<file path="config.mk">
export PLATFORM = ihp-sg13g2
export DESIGN_NAME = timer_counter_ctrl
export DESIGN_NICKNAME = d
export VERILOG_FILES = /design/src/rtl/timer_counter_ctrl.sv
export SDC_FILE = /design/constraint.sdc
export NUM_CORES = 1
export LEC_CHECK = 0
export BUFFER_PORTS_ARGS = -buffer_cell sg13g2_buf_2
export CELL_PAD_IN_SITES_DETAIL_PLACEMENT = 1
export CELL_PAD_IN_SITES_GLOBAL_PLACEMENT = 2
export CORE_MARGIN = 18
export CORE_UTILIZATION = 30
export DETAILED_ROUTE_END_ITERATION = 6
export PLACE_DENSITY_LB_ADDON = 0.2
export SETUP_SLACK_MARGIN = 0.3
export SLEW_MARGIN = 40
export SYNTH_ARGS = -nofsm -noshare
export SYNTH_HDL_FRONTEND = slang
export SYNTH_SLANG_ARGS = --single-unit
export TNS_END_PERCENT = 50
</file>
<file path="constraint.sdc">
create_clock -name PCLK -period 1.2 [get_ports PCLK]
set_input_delay 0 -clock PCLK [delete_from_list [all_inputs] [get_ports PCLK]]
set_output_delay 0 -clock PCLK [all_outputs]
set_load 0.005 [all_outputs]
</file>
<file path="src/rtl/timer_counter_ctrl.sv">
// Prescaled up/down timer with sticky overflow/underflow flags and IRQ.
// Optional build macro TIMER_AUTO_RELOAD_EN: wraps reload TDR_IN.
module timer_counter_ctrl #(
    parameter int WIDTH = 8
) (
    input  logic             PCLK,
    input  logic             PRESET,
    input  logic             EN_IN,
    input  logic             DIR_IN,
    input  logic [1:0]       CLK_SEL_IN,
    input  logic             LOAD_IN,
    input  logic [WIDTH-1:0] TDR_IN,
    input  logic [1:0]       CLR_IN,
    input  logic [1:0]       IE_IN,
    output logic [WIDTH-1:0] TCNT_OUT,
    output logic [1:0]       TSR_OUT,
    output logic             IRQ_OUT
);

    localparam logic [WIDTH-1:0] ONE  = WIDTH'(1);
    localparam logic [WIDTH-1:0] ZERO = '0;
    localparam logic [WIDTH-1:0] MAXV = '1;

    logic [3:0]       presc;
    logic [3:0]       div_m1;
    logic             tick;
    logic             at_max;
    logic             at_min;
    logic             ovf_evt;
    logic             undf_evt;
    logic [WIDTH-1:0] wrap_up;
    logic [WIDTH-1:0] wrap_dn;

    // Terminal prescaler count for the selected divisor
    always_comb begin
        div_m1 = 4'd1;
        case (CLK_SEL_IN)
            2'd0:    div_m1 = 4'd1;
            2'd1:    div_m1 = 4'd3;
            2'd2:    div_m1 = 4'd7;
            default: div_m1 = 4'd15;
        endcase
    end

    // >= lets a shrinking divisor fire at once instead of rolling over
    always_comb begin
        tick     = EN_IN && (presc >= div_m1);
        at_max   = (TCNT_OUT == MAXV);
        at_min   = (TCNT_OUT == ZERO);
        ovf_evt  = tick && !LOAD_IN && !DIR_IN && at_max;
        undf_evt = tick && !LOAD_IN &&  DIR_IN && at_min;
`ifdef TIMER_AUTO_RELOAD_EN
        wrap_up  = TDR_IN;
        wrap_dn  = TDR_IN;
`else
        wrap_up  = ZERO;
        wrap_dn  = MAXV;
`endif
    end

    // Prescaler: restarts on reset, load or tick; holds while disabled
    always_ff @(posedge PCLK) begin
        if (PRESET) begin
            presc <= 4'd0;
        end else if (LOAD_IN) begin
            presc <= 4'd0;
        end else if (tick) begin
            presc <= 4'd0;
        end else if (EN_IN) begin
            presc <= presc + 4'd1;
        end
    end

    // Counter: load beats tick; wraps go to the build-selected value
    always_ff @(posedge PCLK) begin
        if (PRESET) begin
            TCNT_OUT <= ZERO;
        end else if (LOAD_IN) begin
            TCNT_OUT <= TDR_IN;
        end else if (tick) begin
            if (DIR_IN) begin
                TCNT_OUT <= at_min ? wrap_dn : TCNT_OUT - ONE;
            end else begin
                TCNT_OUT <= at_max ? wrap_up : TCNT_OUT + ONE;
            end
        end
    end

    // Sticky flags: clear by strobe, a same-cycle set wins
    always_ff @(posedge PCLK) begin
        if (PRESET) begin
            TSR_OUT <= 2'b00;
        end else begin
            TSR_OUT <= (TSR_OUT & ~CLR_IN) | {undf_evt, ovf_evt};
        end
    end

    // Interrupt straight from the registered flags
    always_comb begin
        IRQ_OUT = |(TSR_OUT & IE_IN);
    end

endmodule

</file>
Word level (Yosys, flattened, before mapping)
Cells that the tools add are included.
W data, S select, Z words.
{ "op_classes": {"n_addsub": 3, "magnitude_cmp": 1, "eq_ne": 3, "n_mux": 6, "bitwise_logic": 4, "reduce_logical": 13} }
{ "op_table": {"columns": ["op", "count"], "rows": [
  ["$mux W8", 5],
  ["$pmux W4 S3", 1],
  ["$add A8 B1 Y8 const B", 1],
  ["$eq A8 B8 Y1 const B", 1],
  ["$logic_not A8 Y1", 1],
  ["$sub A8 B1 Y8 const B", 1],
  ["$logic_and A1 B1 Y1", 6],
  ["$add A4 B1 Y4 const B", 1],
  ["$and A2 B2 Y2", 2],
  ["$ge A4 B4 Y1", 1],
  ["$reduce_or A3 Y1", 1],
  ["$eq A2 B1 Y1 const B", 1],
  ["$eq A2 B2 Y1 const B", 1],
  ["$logic_not A1 Y1", 2],
  ["$logic_not A2 Y1", 1],
  ["$not A2 Y2", 1],
  ["$or A2 B2 Y2", 1],
  ["$reduce_bool A2 Y1", 1],
  ["$reduce_or A2 Y1", 1]
]} }
{ "totals": {"reg_bits": 14, "input_bits": 19, "output_inout_bits": 11, "elab_cells": 33} }

Depth between registers and ports, before layout
Gate-level depths: netlist of run 1.
{ "depth": {"word_depth": 8, "ltp_mapped": 6, "mapped_depth_nobuf": 5} }

Worst setup path before layout of run 1
No wires, ideal clock.
{ "synth_timing": {"path_kind": "flip-flop to flip-flop", "from": "reg presc[1]", "to": "reg TCNT_OUT[5]", "arrival_ns": 0.943, "required_ns": 1.080, "setup_slack_ns": 0.136, "path_stages_with_launch": 7, "path_buffers": 1, "cell_sequence": "dfrbpq_1 > nand4_1 > nand2b_2 > a22oi_1 > buf_8 > mux2_1 > nand3b_1"} }
{ "synth_between": {"elab_chain_cells": 3} }
{ "synth_rtl": {"columns": ["item", "line", "source"], "rows": [
  ["from (decl)", "24", "logic [3:0] presc;"],
  ["from (signal assigned)", "70", "presc <= presc + 4'd1;"],
  ["$ge A4 B4 Y1", "47", "tick = EN_IN && (presc >= div_m1);"],
  ["$logic_and A1 B1 Y1", "47", null],
  ["$reduce_bool A2 Y1 (no source line)", null, null],
  ["to (signal assigned)", "82", "TCNT_OUT <= at_min ? wrap_dn : TCNT_OUT - ONE;"],
  ["to (signal assigned)", "84", "TCNT_OUT <= at_max ? wrap_up : TCNT_OUT + ONE;"],
  ["to (decl)", "15", "output logic [WIDTH-1:0] TCNT_OUT,"]
]} }
No other way between the ends.
A chain may end at the register's enable or synchronous reset.

Worst setup path in the final report of run 1
{ "layout_timing": {"from": "reg presc[0]", "to": "reg TCNT_OUT[1]"} }
Same word-level chain as after synthesis.

==> summary.txt, run 1 <==
Timing
  • Shortest period the worst path allows: 1070 ps
  • Final setup viols: 0
  • Pins over their fanout limit: 0
  • Largest clock skew in the final design: 1.05 ps
  • Final total negative setup slack: 0 ps
  • Top achievable clock speed: 934 MHz
  • Relative slew margins: 93.1%
  • Final-layout worst hold slack: 23.5 ps
  • Share of the clock period used by the worst path: 89.2%
  • Measured slew at the worst slew-check pin: 173 ps
  • Final Hold Vio Count: 0
  • Setup repair after global routing missed its margin: true
  • Final slew viol count: 0

Detailed routing
  • Detailed Route WL: 4070 um
  • Number of DRC markers after the initial detailed-route iteration: 23
  • Post-route ant nets: 0
  • Metal2 Wirelength: 2530 um
  • Remaining DRCs: 0
  • TritonRoute pass-1 iters: 4
  • Wire length per cell: 23.8 um
  • Via density per instance: 5.36
  • Wire length on Metal3: 1540 um
  • Length of routed Metal4 wiring: 0 um
  • Total via count after detailed routing: 916

Clock tree
  • Count of hold buffers inserted by post-cts repair: 0
  • H-tree lvl count: 1
  • Worst-Skew Late Latency: 170 ps
  • Clock transition at the registers of the reported paths: 50 ps
  • Number of CTS-inserted buffers: 3
  • Maximum clock path buffer count: 2
  • Sink count of the clock tree: 14
  • CTS tree: built
  • Library cell used as clock root buffer: sg13g2_buf_4

Floorplan
  • Top-level I/O count: 30
  • Standard-cell rows: 19
  • N_taps: 0
  • Floorplan die area: 12600 um^2
  • Die Wd: 112 um
  • Placeable core region: 5450 um^2
  • Height of the chip: 112 um
  • Initial Util: 32.1%

Place
  • Weighted congestion reported at the end of routability-driven placement: 0.457
  • Count of input and output buffers: 29
  • Final HPWL from detailed placement: 3320 um
  • Area post-placement: 2110 um^2

Critical path
  • Setup slack of the worst register-to-register path: 130 ps
  • Launch point of the worst path: presc[0]
  • Crit Path Class: flip-flop to flip-flop
  • Worst r2r path cells: 6
  • Startpoint of the most critical register-to-register path: presc[0]
  • Required time of the critical path: 1240 ps
  • Data arrival, critical path: 1110 ps
  • Endpoint of the most critical setup path: TCNT_OUT[1]
  • Maximum fanout encountered on the critical timing path: 4
  • Critical path capture point type: flip-flop
  • R2R Path End: TCNT_OUT[1]
  • Crit start category: flip-flop

Synth
  • Library cell occupying the most area in the post-synthesis netlist: sg13g2_dfrbpq_1
  • Seq/Total Area, Yosys: 39.2%
  • Synthesized netlist cell count: 115
  • Top FF cell, synth: sg13g2_dfrbpq_1
  • Count of state elements after synthesis: 14
  • Count of synthesis-stage warnings from yosys: 1
  • Count of cell types in the netlist: 29
  • Cell area after synthesis: 1750 um^2
  • Synth top area cells: sg13g2_dfrbpq_1, sg13g2_nor2_1, sg13g2_mux2_1, sg13g2_o21ai_1, sg13g2_xnor2_1
  • Syn Area/Cell: 15.2 um^2
  • Proportion of netlist area held by the largest area contributor: 39.2%

Finish
  • Area of all placed cells without fillers: 2240 um^2
  • Layout Utilization: 41.1%
  • Final layout net count: 192
  • Ratio of cells with drive above 1 in the final layout: 27.5%
  • Most frequent standard cell in the layout excluding fill and tap cells: sg13g2_buf_2
  • Antenna diode count: 0
  • Leading cell types in the layout, fill and taps excluded: sg13g2_buf_2, sg13g2_tiehi, sg13g2_buf_1
  • Relative area change from synthesis to final layout: 28.0%

Worst hold path
  • Min-Delay Startpoint: TDR_IN[3]
  • Class of the tightest hold or removal check: input port to flip-flop

Global route
  • Initial antenna violation count: 0
  • First-pass GRT wire length: 6310 um
  • Vias in the first global route: 950
  • Maximum number of pins on one net before global-route repair: 9
  • Total congestion overflow: 0
  • Total global-route track usage: 4.45%

Pwr
  • Maximum resistive drop on vdd: 0.00188 V
  • Sum of internal, switching and leakage power: 1.00 mW
  • Total leakage power: 190 nW
  • PD cells: 448 nW/um^2

Job
  • Max capacitance violation total: 0

Outcome
  • Run status: finished, final reports clean
[cells by family (layout without fill, tap and decap cells)]
family                 after synthesis  in the layout  synth area share, %
buffers and inverters                8             51                 3.83
multiplexers                         4              4                 4.15
AO/OA/AOI/OAI                       21             21                 12.3
flip-flops                          14             14                 39.2
other                                1             14                0.415
AND/OR/NAND/NOR                     59             59                 33.5
XOR/XNOR                             8              8                 6.63
[layer usage]
metal | part of all wire [%] | global-route usage, %
Metal3 | 38 | 6.09
Metal2 | 62 | 12.5
Metal4 | 0 | 0
Metal5 | 0 | 0
[state kept, by name, indices dropped and copies added, names as in the netlist]
signal,flops
TCNT_OUT,8
TSR_OUT,2
presc,4
[worst max-delay path: stages (launching register included)]
cell and delay [ps]:
sg13g2_dfrbpq_2 190, sg13g2_buf_1 90, sg13g2_o21ai_1 160, sg13g2_a22oi_1 130, sg13g2_buf_2 120, sg13g2_and4_1 100, sg13g2_nor4_2 130
[cell type report]
cell class	instances	area, um^2
Multi-Input combinational cell	92	994
Inverter	4	21.8
Tie cell	14	102
Clock buffer	3	43.5
Timing Repair Buffer	44	383
Sequential cell	14	697
Fill cell	423	3210
[stage by stage]
stage	worst slack, ps	cells
after floorplan	154	128
final	129	171
after global routing	35.4	171
after detailed placement	63.4	159
after CTS	90.7	169
after global placement	80.4	159
[where the power goes]
group	total (mW)	switching [mW]	internal [mW]
Clock	0.189	0.0969	0.0924
Sequential	0.679	0.0199	0.659
Combinational	0.136	0.0679	0.0685
[how the worst min path moves through the flow]
stage	to	slack [ps]	cells past startpoint
final	TCNT_OUT[3]	20	3
after global routing	TCNT_OUT[2]	20	3
after CTS	TCNT_OUT[2]	20	3
after detailed placement	TCNT_OUT[2]	200	3
after global placement	TCNT_OUT[3]	200	3
after floorplan	IRQ_OUT	80	2
[cell usage after synthesis, types with 3 or more instances]
library cell     number
sg13g2_a22oi_1        5
sg13g2_nand3b_1       3
sg13g2_nor2b_1        5
sg13g2_buf_1          3
sg13g2_nor3_1         7
sg13g2_nand3_1        7
sg13g2_dfrbpq_1      14
sg13g2_mux2_1         4
sg13g2_o21ai_1        8
sg13g2_nand4_1        3
sg13g2_and2_1         4
sg13g2_inv_1          4
sg13g2_xnor2_1        5
sg13g2_nor2_1        11
sg13g2_a21oi_1        5
sg13g2_xor2_1         3
sg13g2_nand2b_1       6
[repair_timing]
item | 4_1_cts | 5_1_grt
setup buffers | 7 | 2
resized for setup | 4 | 3
setup endpoints to repair | 14 | 14
hold endpoints to repair | 0 | 0
pin swaps | 6 | 5
No activity file was read; power rests on OpenSTA's default activity.
==> run 2: changes to the inputs <==
==> constraint.sdc (replaced) <==
create_clock -name PCLK -period 1 [get_ports PCLK]
set_input_delay 0 -clock PCLK [delete_from_list [all_inputs] [get_ports PCLK]]
set_output_delay 0 -clock PCLK [all_outputs]
set_load 0.005 [all_outputs]
==> run 2 against run 1 <==
The run now ends with setup timing unresolved; final area grew 5.7%; global-route usage grew 0.42 points; combinational power grew 30%; final cell count grew 9.9%; utilization grew 2.4 points; non-clock buffer count grew 16; worst setup slack lost 230 ps; critical path depth grew 1; register-to-register slack lost 230 ps; first-iteration DRC count grew 83%; via count grew 8.1%; sequential share of layout area shrank 1.9 points; largest power group unchanged.
==> summary.txt, run 2 (synthesis gave the netlist of run 1 again) <==
Floorplan
  • Top-level I/O count: 30
  • Standard-cell rows: 19
  • N_taps: 0
  • Floorplan die area: 12600 um^2
  • Height of the chip: 112 um
  • Die Wd: 112 um
  • Initial Util: 32.1%
  • Placeable core region: 5450 um^2

Finish
  • Most flops, register: TCNT_OUT
  • Leading cell types in the layout, fill and taps excluded: sg13g2_buf_2, sg13g2_buf_1, sg13g2_tiehi
  • Most frequent standard cell in the layout excluding fill and tap cells: sg13g2_buf_2
  • Area occupied by multi-input gates: 991 um^2
  • Relative area change from synthesis to final layout: 35.3%
  • Largest register FFs: 8
  • Number of fill cells in the layout: 421
  • Ratio of cells with drive above 1 in the final layout: 24.5%
  • Number of non-filler instances in the completed layout: 188
  • Seq. cell area: 691 um^2
  • Biggest registers after layout: TCNT_OUT (8), presc (4), TSR_OUT (2)
  • Antenna diode count: 0
  • Final layout net count: 208

Timing
  • Share of the clock period used by the worst path: 110%
  • Final Hold Vio Count: 0
  • Shortest period the worst path allows: 1100 ps
  • Final-layout worst hold slack: 13.9 ps
  • Final setup viols: 11
  • Final total negative setup slack: -554 ps
  • Worst-case setup margin in the final layout: -96.8 ps
  • Measured slew at the worst slew-check pin: 233 ps
  • Relative slew margins: 90.7%
  • Top achievable clock speed: 912 MHz
  • Setup repair after global routing missed its margin: true
  • Largest clock skew in the final design: 2.75 ps
  • Pins over their fanout limit: 0
  • Final slew viol count: 0

Outcome
  • Run status: finished, violations left
  • Violated checks: setup timing

Clock tree
  • Count of hold buffers inserted by post-cts repair: 0
  • Number of CTS-inserted buffers: 3
  • Sink count of the clock tree: 14
  • Maximum clock path buffer count: 2
  • H-tree lvl count: 1
  • Worst-Skew Late Latency: 180 ps
  • Library cell used as clock root buffer: sg13g2_buf_4
  • Clock transition at the registers of the reported paths: 60 ps
  • CTS tree: built

Detailed routing
  • TritonRoute pass-1 iters: 4
  • Wire length per cell: 22.9 um
  • Total via count after detailed routing: 990
  • Number of DRC markers after the initial detailed-route iteration: 42
  • Post-route ant nets: 0
  • Metal2 Wirelength: 2600 um
  • Length of routed Metal4 wiring: 28 um
  • Via density per instance: 5.27
  • Remaining DRCs: 0
  • Detailed Route WL: 4310 um
  • Wire length on Metal3: 1680 um

Global route
  • Total global-route track usage: 4.87%
  • Total congestion overflow: 0
  • Initial antenna violation count: 0
  • Maximum number of pins on one net before global-route repair: 9
  • Vias in the first global route: 1083
  • First-pass GRT wire length: 6900 um

Place
  • Cell total after placement: 178
  • Count of input and output buffers: 29
  • Final HPWL from detailed placement: 3480 um
  • Weighted congestion reported at the end of routability-driven placement: 0.456

Worst hold path
  • Class of the tightest hold or removal check: input port to flip-flop

Critical path
  • Cell Chain, Critical Path: nand4_1, nand2b_2, a22oi_1, buf_2, buf_2, nand3b_1, nand3_1
  • Crit Path Class: flip-flop to flip-flop
  • Critical path's most frequent cell: sg13g2_buf_2
  • Maximum fanout encountered on the critical timing path: 6
  • Slowest cell on crit path: sg13g2_dfrbpq_2
  • Critical path capture point type: flip-flop
  • Required time of the critical path: 1070 ps
  • Data arrival, critical path: 1160 ps
  • CP max stage delay: 190 ps
  • Crit start category: flip-flop

Pwr
  • PD cells: 523 nW/um^2
  • Maximum resistive drop on vdd: 0.00279 V
  • Total leakage power: 182 nW

Job
  • Max capacitance violation total: 0
-- run 2: timing repair --
action / CTS / global route
setup endpoints to repair: 14 / 14
pin swaps: 4 / 10
resized for setup: 3 / 3
setup buffers: 4 / 2
-- run 2: stage by stage --
| step | area [um^2] | power, mW | util (%) | setup WS (ps) |
|---|---|---|---|---|
| after CTS | 2340 | 1.25 | 42.9 | -95.1 |
| after detailed placement | 2250 | 0.991 | 41.3 | -95.7 |
| after global routing | 2370 | 1.30 | 43.5 | -188 |
| after global placement | 2250 | 0.986 | 41.3 | -60.6 |
| after floorplan | 1850 | 0.906 | - | -46.4 |
| final | 2370 | 1.24 | 43.5 | -96.8 |
-- run 2: critical path: cells and delay by family (launching register included) --
family,cells,cell delay [ps]
buffers and inverters,2,240
AO/OA/AOI/OAI,1,120
AND/OR/NAND/NOR,4,410
flip-flops,1,190
-- run 2: layout make-up --
cell class,count,share of cell area [%]
multi-input cells,92,41.8
flip-flops and latches,14,29.2
repair buffers,60,21.7
tie cells,14,4.29
clock buffers,4,2.14
inverters,4,0.919
-- run 2: report_power, final --
group	internal (mW)	total, mW	switching (mW)
combinational	0.0874	0.177	0.0899
sequential	0.786	0.803	0.0172
clock	0.123	0.259	0.136
total	0.996	1.24	0.244
-- run 2: worst paths after layout --
kind / start / end / slack, ps / cells past startpoint
min reg2reg: TSR_OUT[0] / TSR_OUT[0] / 320 / 2
max: presc[2] / TCNT_OUT[7] / -100 / 7
max reg2reg: presc[2] / TCNT_OUT[7] / -100 / 7
min: CLR_IN[0] / TSR_OUT[0] / 10 / 3
-- run 2: layer usage --
layer | global-route usage (%) | up-vias | part of all wire, %
Metal3 | 6.76 | 5 | 39
Metal2 | 13.6 | 431 | 60
Metal5 | 0 | - | 0
Metal1 | - | 554 | -
Metal4 | 0 | 0 | 0.65
==> run 3: changes to the inputs <==
--- a/config.mk
+++ b/config.mk
@@ -5,13 +5,13 @@
 export SDC_FILE = /design/constraint.sdc
 export NUM_CORES = 1
 export LEC_CHECK = 0
-export BUFFER_PORTS_ARGS = -buffer_cell sg13g2_buf_2
+export BUFFER_PORTS_ARGS = -buffer_cell sg13g2_buf_1
 export CELL_PAD_IN_SITES_DETAIL_PLACEMENT = 1
 export CELL_PAD_IN_SITES_GLOBAL_PLACEMENT = 2
 export CORE_MARGIN = 18
-export CORE_UTILIZATION = 30
+export CORE_UTILIZATION = 33
 export DETAILED_ROUTE_END_ITERATION = 6
-export PLACE_DENSITY_LB_ADDON = 0.2
+export PLACE_DENSITY_LB_ADDON = 0.1
 export SETUP_SLACK_MARGIN = 0.3
 export SLEW_MARGIN = 40
 export SYNTH_ARGS = -nofsm -noshare
==> run 3 against run 2 <==
The run still ends with setup timing unresolved; via count up 2.8%; register-to-register slack worse by 20 ps; flip-flop and latch count unchanged; combinational power about the same.
==> summary.txt, run 3 (synthesis gave the netlist of run 1 again) <==
Clock tree
  • Library cell used as clock root buffer: sg13g2_buf_4
  • Clock transition at the registers of the reported paths: 50 ps
  • H-tree lvl count: 1
  • Worst-Skew Late Latency: 180 ps
  • Sink count of the clock tree: 14
  • CTS tree: built
  • Number of CTS-inserted buffers: 3
  • Maximum clock path buffer count: 2

Finish
  • Most frequent standard cell in the layout excluding fill and tap cells: sg13g2_buf_1
  • Ratio of cells with drive above 1 in the final layout: 10.6%
  • Final layout net count: 209
  • Area of all placed cells without fillers: 2340 um^2
  • Largest register FFs: 8
  • Biggest registers after layout: TCNT_OUT (8), presc (4), TSR_OUT (2)
  • Number of fill cells in the layout: 406
  • Number of non-filler instances in the completed layout: 189
  • Relative area change from synthesis to final layout: 33.7%
  • Antenna diode count: 0
  • Leading cell types in the layout, fill and taps excluded: sg13g2_buf_1, sg13g2_tiehi, sg13g2_dfrbpq_1
  • Most flops, register: TCNT_OUT

Outcome
  • Violated checks: setup timing
  • Run status: finished, violations left

Floorplan
  • N_taps: 0
  • Placeable core region: 5210 um^2
  • Standard-cell rows: 19
  • Floorplan die area: 11800 um^2
  • Initial Util: 33.6%
  • Height of the chip: 109 um
  • Top-level I/O count: 30
  • Die Wd: 109 um

Critical path
  • Cell Chain, Critical Path: nor2b_2, o21ai_1, a22oi_1, buf_8, or3_1, nor2_2
  • Crit Path Class: flip-flop to flip-flop
  • Data arrival, critical path: 1170 ps
  • Maximum fanout encountered on the critical timing path: 8
  • Buffering stage count on the worst path with inverters included: 1
  • Crit start category: flip-flop
  • Top cell family by delay on the critical path: simple AND/OR/NAND/NOR gates
  • Slowest cell on crit path: sg13g2_or3_1
  • CP max stage delay: 210 ps
  • Required time of the critical path: 1060 ps
  • Critical path capture point type: flip-flop

Timing
  • Setup repair after global routing missed its margin: true
  • Relative slew margins: 89.2%
  • Top achievable clock speed: 897 MHz
  • Largest clock skew in the final design: 2.81 ps
  • Pins over their fanout limit: 0
  • Final setup viols: 14
  • Final Hold Vio Count: 0
  • Share of the clock period used by the worst path: 111%
  • Final-layout worst hold slack: 12.8 ps
  • Measured slew at the worst slew-check pin: 271 ps
  • Final slew viol count: 0
  • Shortest period the worst path allows: 1110 ps
  • Worst-case setup margin in the final layout: -114 ps

Place
  • Weighted congestion reported at the end of routability-driven placement: 0.493
  • Post-place setup slack: -104 ps
  • Area post-placement: 2240 um^2
  • Cell total after placement: 182
  • Final HPWL from detailed placement: 3560 um
  • Count of input and output buffers: 29

Detailed routing
  • Length of routed Metal4 wiring: 40 um
  • Wire length on Metal3: 1900 um
  • Total via count after detailed routing: 1018
  • Remaining DRCs: 0
  • Via density per instance: 5.39
  • Wire length per cell: 22.7 um
  • Uppermost layer routed: Metal4
  • Detailed Route WL: 4290 um
  • Post-route ant nets: 0
  • Number of DRC markers after the initial detailed-route iteration: 37
  • Metal2 Wirelength: 2350 um
  • TritonRoute pass-1 iters: 4

Global route
  • First-pass GRT wire length: 6840 um
  • Total global-route track usage: 5.10%
  • Initial antenna violation count: 0
  • Total congestion overflow: 0
  • Maximum number of pins on one net before global-route repair: 9
  • Vias in the first global route: 1102

Job
  • Max capacitance violation total: 0

Pwr
  • Sum of internal, switching and leakage power: 1.23 mW
  • Maximum resistive drop on vdd: 0.00390 V
  • PD cells: 527 nW/um^2
  • Total leakage power: 167 nW

Worst hold path
  • Class of the tightest hold or removal check: input port to flip-flop
## run 3: cell count changes in the layout (fill, tap and decap cells not counted), sizes merged
cell  before  now
buf       64   65
## run 3: area by class of cell
cell class	instances	area, um^2	area share [%]
clock buffers	4	50.8	2.17
inverters	4	21.8	0.930
multi-input cells	92	1010	43.2
flip-flops and latches	14	691	29.5
tie cells	14	102	4.34
repair buffers	61	464	19.8
## run 3: final timing paths
path / startpoint / to / slack [ps] / depth (start not counted)
worst max-delay path: presc[1] / presc[1] / -110 / 6
worst min-delay path: CLR_IN[0] / TSR_OUT[0] / 10 / 3
worst max register to register: presc[1] / presc[1] / -110 / 6
worst min register to register: TSR_OUT[0] / TSR_OUT[0] / 320 / 2
## run 3: tightest hold or removal path, stage by stage
cell and delay [ps]:
sg13g2_buf_1 50, sg13g2_nand2b_1 60, sg13g2_a21oi_1 50
## run 3: timing repair
item | 4_1_cts | 5_1_grt
hold buffers | 0 | 0
endpoints found under the setup margin | 14 | 14
gates resized for setup | 3 | 5
setup buffers | 2 | 1
pin swaps | 12 | 6
hold endpoints to repair | 0 | 0
## run 3: report_power, final
group | switching, mW | total, mW | internal, mW
clock network | 0.133 | 0.255 | 0.122
registers | 0.0160 | 0.803 | 0.787
logic | 0.0962 | 0.176 | 0.0796
## run 3: metal layers
layer | vias to the layer above | track usage (%)
Metal5 | - | 0
Metal4 | 0 | 0
Metal3 | 10 | 8.14
Metal2 | 448 | 12.9
Metal1 | 560 | -
## run 3: per-stage QoR
step	util, %	TNS [ps]
6_report	45.0	-1160
5_1_grt	45.0	-2200
4_1_cts	44.5	-1180
3_5_place_dp	43.1	-963
3_3_place_gp	43.1	-610
2_1_floorplan	-	-169
